The PDK used here is ASAP7 with modified .lib files: the timing, capacitance and power values were changed, while the .lef, .gds and wire RC files are unchanged. All results below are for the modified .lib, and differ from what the original PDK gives.

===== src/rtl/stream_merge_pkg.sv =====
// Shared definitions for the round-robin stream merger: FSM encoding and the
// rotating-priority winner search used by rr_priority_pick.
package stream_merge_pkg;

    typedef enum logic {
        IDLE  = 1'b0,
        GRANT = 1'b1
    } state_t;

    localparam int RR_MAX_PORTS = 16;

    // Returns the first requesting index found scanning ptr, ptr+1, ... mod n.
    // Returns 0 when nothing is requesting; callers qualify with |req.
    function automatic logic [3:0] rr_pick(input logic [15:0] req,
                                           input logic [3:0]  ptr,
                                           input logic [4:0]  n);
        logic [3:0] idx;
        logic       found;
        logic [4:0] k;
        idx   = '0;
        found = 1'b0;
        for (int i = 0; i < RR_MAX_PORTS; i++) begin
            // ptr < n and i < n, so one conditional subtract is a full modulo
            k = {1'b0, ptr} + 5'(i);
            if (k >= n) begin
                k = k - n;
            end
            if ((5'(i) < n) && !found && req[k[3:0]]) begin
                idx   = k[3:0];
                found = 1'b1;
            end
        end
        return idx;
    endfunction

endpackage


===== src/rtl/rr_priority_pick.sv =====
// Combinational rotating priority encoder: picks the first set bit of req
// starting at ptr and wrapping modulo NUM_PORTS.
module rr_priority_pick
    import stream_merge_pkg::*;
#(
    parameter int NUM_PORTS = 4,
    parameter int ID_WIDTH  = $clog2(NUM_PORTS)
) (
    input  logic [NUM_PORTS-1:0] req,
    input  logic [ID_WIDTH-1:0]  ptr,
    output logic                 valid,
    output logic [ID_WIDTH-1:0]  idx
);

    logic [3:0] pick;

    // Widen to the package search width and narrow the result back.
    always_comb begin
        pick  = rr_pick(16'(req), 4'(ptr), 5'(NUM_PORTS));
        valid = |req;
        idx   = ID_WIDTH'(pick);
    end

endmodule


===== src/rtl/stream_rr_merge.sv =====
// N-to-1 round-robin merger of FWFT FIFO read ports into one FIFO write port.
// A grant is held for up to MAX_BURST words; each new grant costs one bubble.
// Optional build macro STREAM_RR_MERGE_STALL_CNT_EN adds a saturating 32-bit
// count of cycles in which a held output word is blocked by out_full_n=0.
//
//   state | meaning
//   ------+--------------------------------------------------------------
//   IDLE  | searching for the next non-empty port from rr_ptr; no pops
//   GRANT | popping the granted port while the output stage is free
module stream_rr_merge
    import stream_merge_pkg::*;
#(
    parameter int NUM_PORTS  = 4,
    parameter int DATA_WIDTH = 32,
    parameter int MAX_BURST  = 4,
    parameter int ID_WIDTH   = $clog2(NUM_PORTS)
) (
    input  logic                            clk,
    input  logic                            reset,
    input  logic [NUM_PORTS-1:0]            in_empty_n,
    output logic [NUM_PORTS-1:0]            in_read,
    input  logic [NUM_PORTS*DATA_WIDTH-1:0] in_dout,
    input  logic                            out_full_n,
    output logic                            out_write,
    output logic [DATA_WIDTH-1:0]           out_din,
    output logic [ID_WIDTH-1:0]             out_id
`ifdef STREAM_RR_MERGE_STALL_CNT_EN
    ,
    output logic [31:0]                     stall_cnt
`endif
);

    localparam int                     CNT_W    = $clog2(MAX_BURST + 1);
    localparam logic [CNT_W-1:0]       LAST_CNT = CNT_W'(MAX_BURST - 1);
    localparam logic [ID_WIDTH-1:0]    LAST_ID  = ID_WIDTH'(NUM_PORTS - 1);

    state_t                  state_q, state_d;
    logic [ID_WIDTH-1:0]     grant_q, grant_d;
    logic [ID_WIDTH-1:0]     rr_ptr_q, rr_ptr_d;
    logic [CNT_W-1:0]        burst_cnt_q, burst_cnt_d;
    logic                    out_write_q, out_write_d;
    logic [DATA_WIDTH-1:0]   out_din_q, out_din_d;
    logic [ID_WIDTH-1:0]     out_id_q, out_id_d;

    logic                    stage_free;
    logic                    pop;
    logic                    release_grant;
    logic                    pick_valid;
    logic [ID_WIDTH-1:0]     pick_idx;
    logic [DATA_WIDTH-1:0]   grant_dout;

    rr_priority_pick #(
        .NUM_PORTS (NUM_PORTS),
        .ID_WIDTH  (ID_WIDTH)
    ) u_pick (
        .req   (in_empty_n),
        .ptr   (rr_ptr_q),
        .valid (pick_valid),
        .idx   (pick_idx)
    );

    // Pop decode: only the granted port, only into a free output stage, never during reset.
    always_comb begin
        stage_free       = ~out_write_q | out_full_n;
        grant_dout       = in_dout[grant_q*DATA_WIDTH +: DATA_WIDTH];
        pop              = (state_q == GRANT) & in_empty_n[grant_q] & stage_free & ~reset;
        in_read          = '0;
        in_read[grant_q] = pop;
    end

    // Next-state, grant/burst bookkeeping and output-stage load.
    always_comb begin
        state_d       = state_q;
        grant_d       = grant_q;
        rr_ptr_d      = rr_ptr_q;
        burst_cnt_d   = burst_cnt_q;
        out_write_d   = out_write_q;
        out_din_d     = out_din_q;
        out_id_d      = out_id_q;
        release_grant = 1'b0;

        // A held word leaves whenever the stage is free; a pop below refills it.
        if (stage_free) begin
            out_write_d = 1'b0;
        end

        case (state_q)
            IDLE: begin
                if (pick_valid) begin
                    grant_d     = pick_idx;
                    burst_cnt_d = '0;
                    state_d     = GRANT;
                end
            end
            GRANT: begin
                if (pop) begin
                    out_write_d = 1'b1;
                    out_din_d   = grant_dout;
                    out_id_d    = grant_q;
                    burst_cnt_d = burst_cnt_q + 1'b1;
                    if (burst_cnt_q == LAST_CNT) begin
                        release_grant = 1'b1;
                    end
                end else if (stage_free && !in_empty_n[grant_q]) begin
                    // Backpressure alone keeps the grant; only a dry port releases early.
                    release_grant = 1'b1;
                end
                if (release_grant) begin
                    state_d  = IDLE;
                    rr_ptr_d = (grant_q == LAST_ID) ? '0 : grant_q + 1'b1;
                end
            end
            default: state_d = IDLE;
        endcase
    end

    // State and output registers; reset drops any held output word.
    always_ff @(posedge clk) begin
        if (reset) begin
            state_q     <= IDLE;
            grant_q     <= '0;
            rr_ptr_q    <= '0;
            burst_cnt_q <= '0;
            out_write_q <= 1'b0;
            out_din_q   <= '0;
            out_id_q    <= '0;
        end else begin
            state_q     <= state_d;
            grant_q     <= grant_d;
            rr_ptr_q    <= rr_ptr_d;
            burst_cnt_q <= burst_cnt_d;
            out_write_q <= out_write_d;
            out_din_q   <= out_din_d;
            out_id_q    <= out_id_d;
        end
    end

    assign out_write = out_write_q;
    assign out_din   = out_din_q;
    assign out_id    = out_id_q;

`ifdef STREAM_RR_MERGE_STALL_CNT_EN
    logic [31:0] stall_cnt_q, stall_cnt_d;

    // Count blocked-output cycles, saturating at all ones.
    always_comb begin
        stall_cnt_d = stall_cnt_q;
        if (out_write_q && !out_full_n && (stall_cnt_q != 32'hFFFF_FFFF)) begin
            stall_cnt_d = stall_cnt_q + 32'd1;
        end
    end

    // Stall counter register.
    always_ff @(posedge clk) begin
        if (reset) begin
            stall_cnt_q <= '0;
        end else begin
            stall_cnt_q <= stall_cnt_d;
        end
    end

    assign stall_cnt = stall_cnt_q;
`endif

endmodule


===== config.mk =====
export PLATFORM = asap7
export DESIGN_NAME = stream_rr_merge
export DESIGN_NICKNAME = d
export VERILOG_FILES = /design/src/rtl/stream_merge_pkg.sv /design/src/rtl/rr_priority_pick.sv /design/src/rtl/stream_rr_merge.sv
export SDC_FILE = /design/constraint.sdc
export NUM_CORES = 1
export LEC_CHECK = 0
export ABC_AREA = 1
export BUFFER_PORTS_ARGS = -buffer_cell BUFx2_ASAP7_75t_R
export CORE_ASPECT_RATIO = 1.75
export CORE_UTILIZATION = 30
export CORNER = WC
export DETAILED_ROUTE_END_ITERATION = 12
export PLACE_DENSITY_LB_ADDON = 0.25
export SKIP_CTS_REPAIR_TIMING = 1
export SYNTH_ARGS = -nofsm -noshare
export SYNTH_HDL_FRONTEND = slang
export SYNTH_SLANG_ARGS = --single-unit
export WC_NLDM_LIB_FILES = /design/modified/asap7sc7p5t_AO_RVT_SS_nldm_211120.lib /design/modified/asap7sc7p5t_INVBUF_RVT_SS_nldm_220122.lib /design/modified/asap7sc7p5t_OA_RVT_SS_nldm_211120.lib /design/modified/asap7sc7p5t_SIMPLE_RVT_SS_nldm_211120.lib /design/modified/asap7sc7p5t_SEQ_RVT_SS_nldm_220123.lib

===== constraint.sdc =====
# times in ps, capacitances in fF
create_clock -name clk -period 520 [get_ports clk]
set_clock_uncertainty 20 [all_clocks]
set_input_delay 104 -clock clk [delete_from_list [all_inputs] [get_ports clk]]
set_output_delay 104 -clock clk [all_outputs]
set_load 3 [all_outputs]

===== asap7_excerpts/config.mk =====
# Some lines of asap7/config.mk
# The design's config.mk overrides what is set with ?=.
export DONT_USE_CELLS          = *x1p*_ASAP7* *xp*_ASAP7*
export DONT_USE_CELLS          += SDF* ICG*
export IO_PLACER_H             ?= M4
export IO_PLACER_V             ?= M5
export PLACE_DENSITY ?= 0.60
export MIN_ROUTING_LAYER       ?= M2
export MIN_CLK_ROUTING_LAYER   ?= M4
export MAX_ROUTING_LAYER       ?= M7

===== asap7_excerpts/tech.lef =====
# Some lines of asap7/lef/asap7_tech_1x_201209.lef
LAYER M1
  TYPE ROUTING ;
  DIRECTION VERTICAL ;
  PITCH 0.036 ;
  WIDTH 0.018 ;
END M1
LAYER M2
  TYPE ROUTING ;
  DIRECTION HORIZONTAL ;
  WIDTH 0.018 ;
  PITCH 0.045 0.036 ;
END M2
LAYER M3
  TYPE ROUTING ;
  DIRECTION VERTICAL ;
  PITCH 0.036 ;
  WIDTH 0.018 ;
END M3
LAYER M4
  TYPE ROUTING ;
  DIRECTION HORIZONTAL ;
  PITCH 0.048 ;
  WIDTH 0.024 ;
END M4
LAYER M5
  TYPE ROUTING ;
  DIRECTION VERTICAL ;
  PITCH 0.048 ;
  WIDTH 0.024 ;
END M5
LAYER M6
  TYPE ROUTING ;
  DIRECTION HORIZONTAL ;
  PITCH 0.064 ;
  WIDTH 0.032 ;
END M6
LAYER M7
  TYPE ROUTING ;
  DIRECTION VERTICAL ;
  PITCH 0.064 ;
  WIDTH 0.032 ;
  TYPE ROUTING ;
  DIRECTION VERTICAL ;
END M7
# Some lines of asap7/lef/asap7sc7p5t_28_R_1x_220121a.lef
SITE asap7sc7p5t
  CLASS CORE ;
  SIZE 0.054 BY 0.270 ;
END asap7sc7p5t

===== asap7_excerpts/setRC.tcl =====
# Some lines of asap7/setRC.tcl
# Resistance in kohm and capacitance in fF, per um of wire. Final timing uses extracted values instead.
set_layer_rc -layer M2 -resistance 4.62311E-02 -capacitance 1.84542E-01
set_layer_rc -layer M3 -resistance 3.63251E-02 -capacitance 1.53955E-01
set_layer_rc -layer M4 -resistance 2.03083E-02 -capacitance 1.89434E-01
set_layer_rc -layer M5 -resistance 1.93005E-02 -capacitance 1.71593E-01
set_layer_rc -layer M6 -resistance 1.18619E-02 -capacitance 1.76146E-01
set_layer_rc -layer M7 -resistance 1.25311E-02 -capacitance 1.47030E-01
set_wire_rc -signal -resistance 3.23151E-02 -capacitance 1.73323E-01
set_wire_rc -clock -resistance 5.13971E-02 -capacitance 1.44549E-01

===== asap7_excerpts/modified/cells.lib =====
/* Modified .lib (not the original ASAP7 values) */
/* An excerpt, not the whole library; the values are the modified ones that the flow read. It holds,
   for a selection of cell families, the type with the most instances after synthesis. It also
   covers part of the worst setup path after synthesis. Some of that path's arcs have their delay
   table, with only the index points near the path's slews and loads. Of an arc's conditions, only
   those that set its delay on the path are kept. Further tables are examples, with their first few
   index points only. All files have the units and conditions of the first. Everything else is left
   out. */
/* /design/modified/asap7sc7p5t_AO_RVT_SS_nldm_211120.lib (modified) */
library (asap7sc7p5t_AO_RVT_SS_nldm_211120) {
  delay_model : table_lookup;
  capacitive_load_unit (1,ff);
  leakage_power_unit : "1pW";
  time_unit : "1ps";
  voltage_unit : "1V";
  nom_voltage : 0.63;
  lu_table_template (delay_template_7x7_x1) {
    variable_1 : input_net_transition;
    variable_2 : total_output_net_capacitance;
  }
  power_lut_template (power_template_7x7_x1) {
    variable_1 : input_transition_time;
    variable_2 : total_output_net_capacitance;
  }
  cell (AO21x1_ASAP7_75t_R) {
    area : 0.08748;
    leakage_power () {
      value : 861.608;
    }
    pin (Y) {
      direction : output;
      function : "(A1 * A2) + (B)";
      max_capacitance : 46.08;
      timing () {
        related_pin : "A1";
        timing_sense : positive_unate;
        timing_type : combinational;
        cell_rise (delay_template_7x7_x1) {
          index_1 ("5, 10");
          index_2 ("0.72, 1.44");
          values ( \
            "15.9448, 19.3377", \
            "16.7607, 20.1557" \
          );
        }
      }
      internal_power () {
        related_pin : "B";
        when : "(!A1 * !A2)";
        rise_power (power_template_7x7_x1) {
          index_1 ("5, 10, 20");
          index_2 ("0.72, 1.44");
          values ( \
            "0.0743107, 0.0767484", \
            "0.0721581, 0.0746902", \
            "0.0682005, 0.0704408" \
          );
        }
      }
    }
    pin (A1) {
      direction : input;
      capacitance : 0.452765;
      rise_capacitance : 0.452765;
      fall_capacitance : 0.446213;
    }
    pin (A2) {
      direction : input;
      capacitance : 0.464862;
      rise_capacitance : 0.464652;
      fall_capacitance : 0.464862;
    }
    pin (B) {
      direction : input;
      capacitance : 0.465644;
      rise_capacitance : 0.4623;
      fall_capacitance : 0.465644;
    }
  }
}
/* /design/modified/asap7sc7p5t_INVBUF_RVT_SS_nldm_220122.lib (modified) */
library (asap7sc7p5t_INVBUF_RVT_SS_nldm_211120) {
  lu_table_template (delay_template_7x7_x1) {
    variable_1 : input_net_transition;
    variable_2 : total_output_net_capacitance;
  }
  cell (BUFx2_ASAP7_75t_R) {
    area : 0.0729;
    leakage_power () {
      value : 942.95;
    }
    pin (Y) {
      direction : output;
      function : "A";
      max_capacitance : 92.16;
      timing () {
        related_pin : "A";
        timing_sense : positive_unate;
        timing_type : combinational;
        cell_rise (delay_template_7x7_x1) {
          index_1 ("5, 10, 20");
          index_2 ("2.88, 5.76");
          values ( \
            "18.1199, 24.0129", \
            "19.2916, 25.1239", \
            "21.4539, 27.3523" \
          );
        }
      }
    }
    pin (A) {
      direction : input;
      capacitance : 0.4052;
      rise_capacitance : 0.4052;
      fall_capacitance : 0.4051;
    }
  }
  cell (INVx1_ASAP7_75t_R) {
    area : 0.04374;
    leakage_power () {
      value : 268.72;
    }
    pin (Y) {
      direction : output;
      function : "!A";
      max_capacitance : 46.08;
      timing () {
        related_pin : "A";
        timing_sense : negative_unate;
        timing_type : combinational;
        cell_rise (delay_template_7x7_x1) {
          index_1 ("5, 10");
          index_2 ("0.72, 1.44");
          values ( \
            "6.2597, 9.21268", \
            "7.37447, 10.3478" \
          );
        }
      }
    }
    pin (A) {
      direction : input;
      capacitance : 0.596129;
      rise_capacitance : 0.596129;
      fall_capacitance : 0.595455;
    }
  }
}
/* /design/modified/asap7sc7p5t_OA_RVT_SS_nldm_211120.lib (modified) */
library (asap7sc7p5t_OA_RVT_SS_nldm_211120) {
  lu_table_template (delay_template_7x7_x1) {
    variable_1 : input_net_transition;
    variable_2 : total_output_net_capacitance;
  }
  power_lut_template (power_template_7x7_x1) {
    variable_1 : input_transition_time;
    variable_2 : total_output_net_capacitance;
  }
  cell (OA21x2_ASAP7_75t_R) {
    area : 0.10206;
    leakage_power () {
      value : 1148.01;
    }
    pin (Y) {
      direction : output;
      function : "(A1 * B) + (A2 * B)";
      max_capacitance : 92.16;
      internal_power () {
        related_pin : "B";
        when : "(!A1 * A2)";
        rise_power (power_template_7x7_x1) {
          index_1 ("5, 10, 20");
          index_2 ("1.44, 2.88");
          values ( \
            "0.191339, 0.199744", \
            "0.188662, 0.196771", \
            "0.18414, 0.191484" \
          );
        }
      }
    }
    pin (A1) {
      direction : input;
      capacitance : 0.430924;
      rise_capacitance : 0.426998;
      fall_capacitance : 0.430924;
    }
    pin (A2) {
      direction : input;
      capacitance : 0.456056;
      rise_capacitance : 0.456056;
      fall_capacitance : 0.455402;
    }
    pin (B) {
      direction : input;
      capacitance : 0.446551;
      rise_capacitance : 0.446551;
      fall_capacitance : 0.441459;
    }
  }
  cell (OAI21x1_ASAP7_75t_R) {
    area : 0.11664;
    pin (Y) {
      direction : output;
      function : "(!A1 * !A2) + (!B)";
      max_capacitance : 46.08;
      timing () {
        related_pin : "B";
        timing_sense : negative_unate;
        timing_type : combinational;
        when : "(!A1 * A2)";
        cell_fall (delay_template_7x7_x1) {
          index_1 ("10, 20");
          index_2 ("2.88, 5.76, 11.52");
          values ( \
            "15.8828, 24.7604, 42.3272", \
            "18.2013, 27.0726, 44.7288" \
          );
        }
      }
    }
    pin (A1) {
      direction : input;
      capacitance : 0.863722;
      rise_capacitance : 0.863722;
      fall_capacitance : 0.855523;
    }
    pin (A2) {
      direction : input;
      capacitance : 0.734468;
      rise_capacitance : 0.734468;
      fall_capacitance : 0.732899;
    }
    pin (B) {
      direction : input;
      capacitance : 0.98075;
      rise_capacitance : 0.979978;
      fall_capacitance : 0.98075;
    }
  }
}
/* /design/modified/asap7sc7p5t_SIMPLE_RVT_SS_nldm_211120.lib (modified) */
library (asap7sc7p5t_SIMPLE_RVT_SS_nldm_211120) {
  lu_table_template (delay_template_7x7_x1) {
    variable_1 : input_net_transition;
    variable_2 : total_output_net_capacitance;
  }
  cell (AND2x2_ASAP7_75t_R) {
    area : 0.08748;
    leakage_power () {
      value : 1242.15;
    }
    pin (Y) {
      direction : output;
      function : "(A * B)";
      max_capacitance : 92.16;
    }
    pin (A) {
      direction : input;
      capacitance : 0.357997;
      rise_capacitance : 0.357997;
      fall_capacitance : 0.349723;
    }
    pin (B) {
      direction : input;
      capacitance : 0.39231;
      rise_capacitance : 0.39191;
      fall_capacitance : 0.39231;
    }
  }
  cell (AND3x1_ASAP7_75t_R) {
    area : 0.08748;
    pin (Y) {
      direction : output;
      function : "(A * B * C)";
      max_capacitance : 46.08;
      timing () {
        related_pin : "A";
        timing_sense : positive_unate;
        timing_type : combinational;
        cell_rise (delay_template_7x7_x1) {
          index_1 ("10, 20, 40");
          index_2 ("0.72, 1.44, 2.88");
          values ( \
            "24.1809, 28.3948, 35.7696", \
            "26.1971, 30.4233, 37.7929", \
            "30.4165, 34.6294, 41.9932" \
          );
        }
      }
    }
    pin (A) {
      direction : input;
      capacitance : 0.438934;
      rise_capacitance : 0.437637;
      fall_capacitance : 0.438934;
    }
    pin (B) {
      direction : input;
      capacitance : 0.408906;
      rise_capacitance : 0.408906;
      fall_capacitance : 0.401587;
    }
    pin (C) {
      direction : input;
      capacitance : 0.408274;
      rise_capacitance : 0.408274;
      fall_capacitance : 0.399541;
    }
  }
  cell (NAND2x1_ASAP7_75t_R) {
    area : 0.08748;
    leakage_power () {
      value : 499.751;
    }
    pin (Y) {
      direction : output;
      function : "(!A) + (!B)";
      max_capacitance : 46.08;
      timing () {
        related_pin : "A";
        timing_sense : negative_unate;
        timing_type : combinational;
        cell_fall (delay_template_7x7_x1) {
          index_1 ("10, 20, 40, 80");
          index_2 ("0.72, 1.44, 2.88");
          values ( \
            "7.33964, 9.30775, 13.1859", \
            "8.95645, 11.0448, 14.949", \
            "11.179, 13.682, 18.1227", \
            "14.2287, 17.535, 22.9855" \
          );
        }
      }
    }
    pin (A) {
      direction : input;
      capacitance : 0.878654;
      rise_capacitance : 0.878654;
      fall_capacitance : 0.847799;
    }
    pin (B) {
      direction : input;
      capacitance : 0.878222;
      rise_capacitance : 0.878134;
      fall_capacitance : 0.878222;
    }
  }
  cell (NOR2x1_ASAP7_75t_R) {
    area : 0.08748;
    leakage_power () {
      value : 1000.87;
    }
    pin (Y) {
      direction : output;
      function : "(!A * !B)";
      max_capacitance : 46.08;
      timing () {
        related_pin : "B";
        timing_sense : negative_unate;
        timing_type : combinational;
        cell_rise (delay_template_7x7_x1) {
          index_1 ("10, 20, 40");
          index_2 ("0.72, 1.44, 2.88");
          values ( \
            "10.5266, 14.2445, 21.5037", \
            "12.8808, 16.5727, 23.8845", \
            "15.9847, 20.9523, 28.829" \
          );
        }
      }
    }
    pin (A) {
      direction : input;
      capacitance : 0.996617;
      rise_capacitance : 0.967878;
      fall_capacitance : 0.996617;
    }
    pin (B) {
      direction : input;
      capacitance : 1.01299;
      rise_capacitance : 1.01299;
      fall_capacitance : 1.01117;
    }
  }
  cell (XOR2x2_ASAP7_75t_R) {
    area : 0.16038;
    leakage_power () {
      value : 1678.68;
    }
    pin (Y) {
      direction : output;
      function : "(A * !B) + (!A * B)";
      max_capacitance : 92.16;
      timing () {
        related_pin : "A";
        timing_sense : positive_unate;
        timing_type : combinational;
        when : "!B";
        cell_rise (delay_template_7x7_x1) {
          index_1 ("5, 10, 20");
          index_2 ("1.44, 2.88, 5.76");
          values ( \
            "25.2693, 29.94, 37.9875", \
            "26.3836, 31.0442, 39.086", \
            "28.303, 32.9635, 40.9924" \
          );
        }
      }
    }
    pin (A) {
      direction : input;
      capacitance : 0.991288;
      rise_capacitance : 0.916703;
      fall_capacitance : 0.991288;
    }
    pin (B) {
      direction : input;
      capacitance : 1.05435;
      rise_capacitance : 1.05435;
      fall_capacitance : 1.04499;
    }
  }
}
/* /design/modified/asap7sc7p5t_SEQ_RVT_SS_nldm_220123.lib (modified) */
library (asap7sc7p5t_SEQ_RVT_SS_nldm_220123) {
  lu_table_template (delay_template_7x7) {
    variable_1 : input_net_transition;
    variable_2 : total_output_net_capacitance;
  }
  power_lut_template (passive_power_template_7x1) {
    variable_1 : input_transition_time;
  }
  cell (DFFHQNx1_ASAP7_75t_R) {
    area : 0.2916;
    leakage_power () {
      value : 1353.74;
    }
    pin (QN) {
      direction : output;
      function : "IQN";
      max_capacitance : 46.08;
      timing () {
        related_pin : "CLK";
        timing_sense : non_unate;
        timing_type : rising_edge;
        cell_rise (delay_template_7x7) {
          index_1 ("5, 10");
          index_2 ("0.72, 1.44, 2.88");
          values ( \
            "50.2923, 55.8703, 65.0042", \
            "51.6114, 57.1856, 66.3238" \
          );
        }
      }
    }
    pin (CLK) {
      direction : input;
      capacitance : 0.375176;
      rise_capacitance : 0.375116;
      fall_capacitance : 0.375176;
      internal_power () {
        when : "(!D * !QN)";
        fall_power (passive_power_template_7x1) {
          index_1 ("5, 10, 20");
          values ( \
            "0.442276, 0.440215, 0.4362" \
          );
        }
      }
    }
    pin (D) {
      direction : input;
      capacitance : 0.44077;
      rise_capacitance : 0.44077;
      fall_capacitance : 0.435672;
    }
    ff (IQN,IQNN) {
      clocked_on : "CLK";
      next_state : "!D";
    }
  }
}

Results with the modified .lib:
### Cells and area after synthesis, for the excerpt's cell types

Instances and area:

| cell type | count | total area (um^2) |
|---|---|---|
| AO21x1 | 71 | 6.211 |
| OA21x2 | 67 | 6.838 |
| INVx1 | 53 | 2.318 |
| DFFHQNx1 | 43 | 12.539 |
| AND2x2 | 37 | 3.237 |
| NAND2x1 | 37 | 3.237 |
| BUFx2 | 26 | 1.895 |
| NOR2x1 | 12 | 1.050 |
| OAI21x1 | 7 | 0.816 |
| AND3x1 | 3 | 0.262 |
| XOR2x2 | 1 | 0.160 |
| other types (8) | 58 | 7.465 |
| total | 415 | 46.029 |

### Cell delays on the worst setup path before layout

No wires, ideal clock.

| start of the path | value |
|---|---|
| path kind | input port to output port |
| input arrival | 104.0 ps |

Arc by arc:

| cell type | timing arc | edges | input transition (ps) | load (fF) | cell delay (ps) | output arrival (ps) |
|---|---|---|---|---|---|---|
| BUFx6f | A to Y | fall to fall | 0.0 | 7.54 | 16.3 | 120.3 |
| NOR2x1 | B to Y | fall to rise | 12.2 | 1.32 | 14.1 | 134.4 |
| NAND2x1 | A to Y | rise to fall | 22.9 | 0.60 | 8.9 | 143.3 |
| INVx1 | A to Y | fall to rise | 8.8 | 0.98 | 8.2 | 151.5 |
| OAI21x1 | B to Y | rise to fall | 11.3 | 5.23 | 23.4 | 174.9 |
| INVx2 | A to Y | fall to rise | 39.2 | 4.82 | 20.5 | 195.5 |
| BUFx6f | A to Y | rise to rise | 26.5 | 4.70 | 18.7 | 214.1 |
| AND3x1 | A to Y | rise to rise | 10.8 | 0.41 | 22.5 | 236.6 |
| BUFx2 | A to Y | rise to rise | 11.5 | 3.00 | 19.9 | 256.5 |

| at the end point | value |
|---|---|
| data arrival time | 256.5 ps |
| required time | 396.0 ps |
| path slack | 139.5 ps |

Results with the modified .lib:
==> results.json <==
{
  "reg2reg_depth": 8,
  "ys_ff_latch": 43,
  "root_buffer": "BUFx4",
  "cp_max_fo": 39,
  "numCtsBuffers": 5,
  "min_from": "burst_cnt_q[1]",
  "syn_inst": 415,
  "routed_wl_mm": 1.32,
  "setup_violations": 0,
  "grt_pass1_vias": 4333,
  "finalHoldViolCount": 0,
  "cts_tree": "built",
  "register_area_sq_um": 12.5,
  "fin_crit_sh": 0.796,
  "overflow": 0,
  "start_util": 0.306,
  "cp.required_ps": 396,
  "drv_cap": 0,
  "core_area_sq_um": 150,
  "yosys_warnings": 1,
  "synth.cell_area_sq_um": 46.0,
  "worst_slew_pin_slew_ps": 213,
  "clock_sinks": 43,
  "first_pass_iters": 3,
  "wl_per_cell_um": 1.90,
  "fin_nets": 706,
  "die_height_um": 18.4,
  "synth_top_area_share": 0.272,
  "vias": 4200,
  "relSlewSlack": 0.336,
  "nFillCells": 844,
  "grt_pass1_wl_mm": 2.03,
  "endpoint_kind": "output port",
  "multi_input_area_sq_um": 28.4,
  "n_antenna_cell": 0,
  "slew_violations": 0,
  "synthTopCellsByArea": "DFFHQNx1, OA21x2, AO21x1, AO22x1, AND2x2",
  "critical_path_arrival_ps": 290,
  "rows": 60,
  "worstSetupPathType": "reg2out",
  "r2r-start": "grant_q[0]",
  "setup_tns_ps": 0,
  "utilization": 0.404,
  "grt_max_degree": 40,
  "gr-usage-all-layers": 0.0770,
  "synth.largest_area_cell": "DFFHQNx1",
  "area.growth.synth_to_final_pct": 32.2,
  "min_period_ps": 414,
  "fp.dieW_um": 11.4,
  "start_kind": "register",
  "fmax_ghz": 2.42,
  "status": "finished, final reports clean",
  "p_per_area_nw_per_um2": 4510,
  "clk_pin_slew_worst_paths_ps": 21,
  "min_path_type": "reg2reg",
  "cts-htree-levels": 2,
  "synthDistinctLibCells": 19,
  "synth_fp_nets": 550,
  "detail-route-antenna-nets": 0,
  "ir_worst_vdd_mv": 1.08,
  "min_path_cells": 3,
  "final_layout_size_suffix_gt1_frac": 0.517,
  "leakagePower_nw": 380,
  "ys_seq_area_frac": 0.272,
  "avgSynthCellArea_sq_um": 0.111,
  "drc": 0,
  "fp.dieArea_sq_um": 209,
  "detailed_place_hpwl_mm": 1.03,
  "min_to": "burst_cnt_q[1]",
  "cts_max_path_buffers": 2,
  "drtIter0Drc": 94,
  "io_buffers": 173,
  "clock_latency_ps": 47,
  "ios": 174,
  "r2r-end": "out_id[1]",
  "rsz0062_at_grt": "false",
  "place_congestion": 0.520,
  "r2r_slack_ps": 186,
  "viasPerCell": 6.08
}
final cells by class:
cell class	instances	share of cell area
Tap cell	120	0.0575
Multi-Input combinational cell	285	0.467
Sequential cell	43	0.206
Inverter	56	0.0412
Timing Repair Buffer	180	0.217
Clock inverter	1	0.00120
Clock buffer	6	0.00959
flip-flops by register name, indices dropped and copies added, names as in the netlist:
| name | flops |
|---|---|
| burst_cnt_q | 3 |
| out_din | 32 |
| grant_q | 2 |
| out_id | 2 |
| state_q | 1 |
| rr_ptr_q | 2 |
| out_write | 1 |
critical path: stages (launching register included):
cell and delay, ps:
DFFHQNx1 66, BUFx3 45, NAND2x1 22, AOI21x1 14, OAI21x1 34, INVx2 14
AND2x2 21, BUFx2 21
stage by stage:
| step | cells | hold slack (ps) | power (W) | worst slack, ps | area [sq um] |
|---|---|---|---|---|---|
| finish | 691 | 50.8 | 0.000274 | 106 | 60.8 |
| global route | 691 | 53.4 | 0.000287 | 86.8 | 60.8 |
| CTS | 691 | 50.3 | 0.000278 | 103 | 60.8 |
| detailed placement | 684 | 49.6 | 0.000241 | 141 | 60.2 |
| global placement | 684 | 47.4 | 0.000240 | 142 | 60.2 |
| floorplan | 415 | 45.3 | 0.000212 | 140 | 46.0 |
cells by family (layout without fill, tap and decap cells):
kind of cell,count (synthesis),in the layout,share of synthesized area
compound gates,192,192,0.434
xor+xnor,1,1,0.00348
buf+inv,87,243,0.110
flops,43,43,0.272
simple gates,92,92,0.180
how the worst max path moves through the flow:
stage / startpoint / to / depth (start not counted) / slack [ps]
floorplan: reset / in_read[0] / 9 / 140
global placement: reset / in_read[0] / 8 / 142
detailed placement: reset / in_read[0] / 8 / 141
CTS: grant_q[0] / in_read[3] / 7 / 103
global route: grant_q[0] / in_read[3] / 7 / 87
finish: grant_q[0] / in_read[3] / 7 / 106
layout by cell type (no fill, tap or decap):
| master | instances |
|---|---|
| NAND3x1 | 3 |
| BUFx2 | 174 |
| DFFHQNx1 | 43 |
| AOI21x1 | 12 |
| OAI21x1 | 7 |
| BUFx4 | 5 |
| AO22x1 | 32 |
| OA21x2 | 67 |
| NOR2x1 | 12 |
| XOR2x2 | 1 |
| INVx2 | 2 |
| NAND2x1 | 37 |
| AO21x1 | 71 |
| INVx1 | 53 |
| INVx3 | 2 |
| AND2x2 | 37 |
| AOI211x1 | 3 |
| BUFx3 | 7 |
| AND3x1 | 3 |
synth_stat cells, drive strengths merged:
cell type  count
NAND2         37
INV           56
OAI21          7
OA21          67
BUF           31
XOR2           1
DFFHQN        43
AO22          32
AND3           3
AND2          37
AOI21         12
NAND3          3
NOR2          12
AO21          71
AOI211         3
metal layers:
metal  vias to the layer above  GRT usage  routed length (um)
M4                         130     0.0186                  99
M1                        1701          -                   -
M6                           0          0                   0
M7                           -          0                   0
M5                           0     0.0502                 138
M3                         226      0.169                 681
M2                        2143      0.135                 396
power breakdown:
part | total [W] | switching, W | internal, W | leakage [nW]
clock | 0.0000370 | 0.0000215 | 0.0000155 | 5.00
combinational | 0.000141 | 0.0000692 | 0.0000719 | 326
sequential | 0.0000959 | 0.00000539 | 0.0000904 | 48.6
total | 0.000274 | 0.0000961 | 0.000178 | 380
Power figures use the tool's default switching activity.
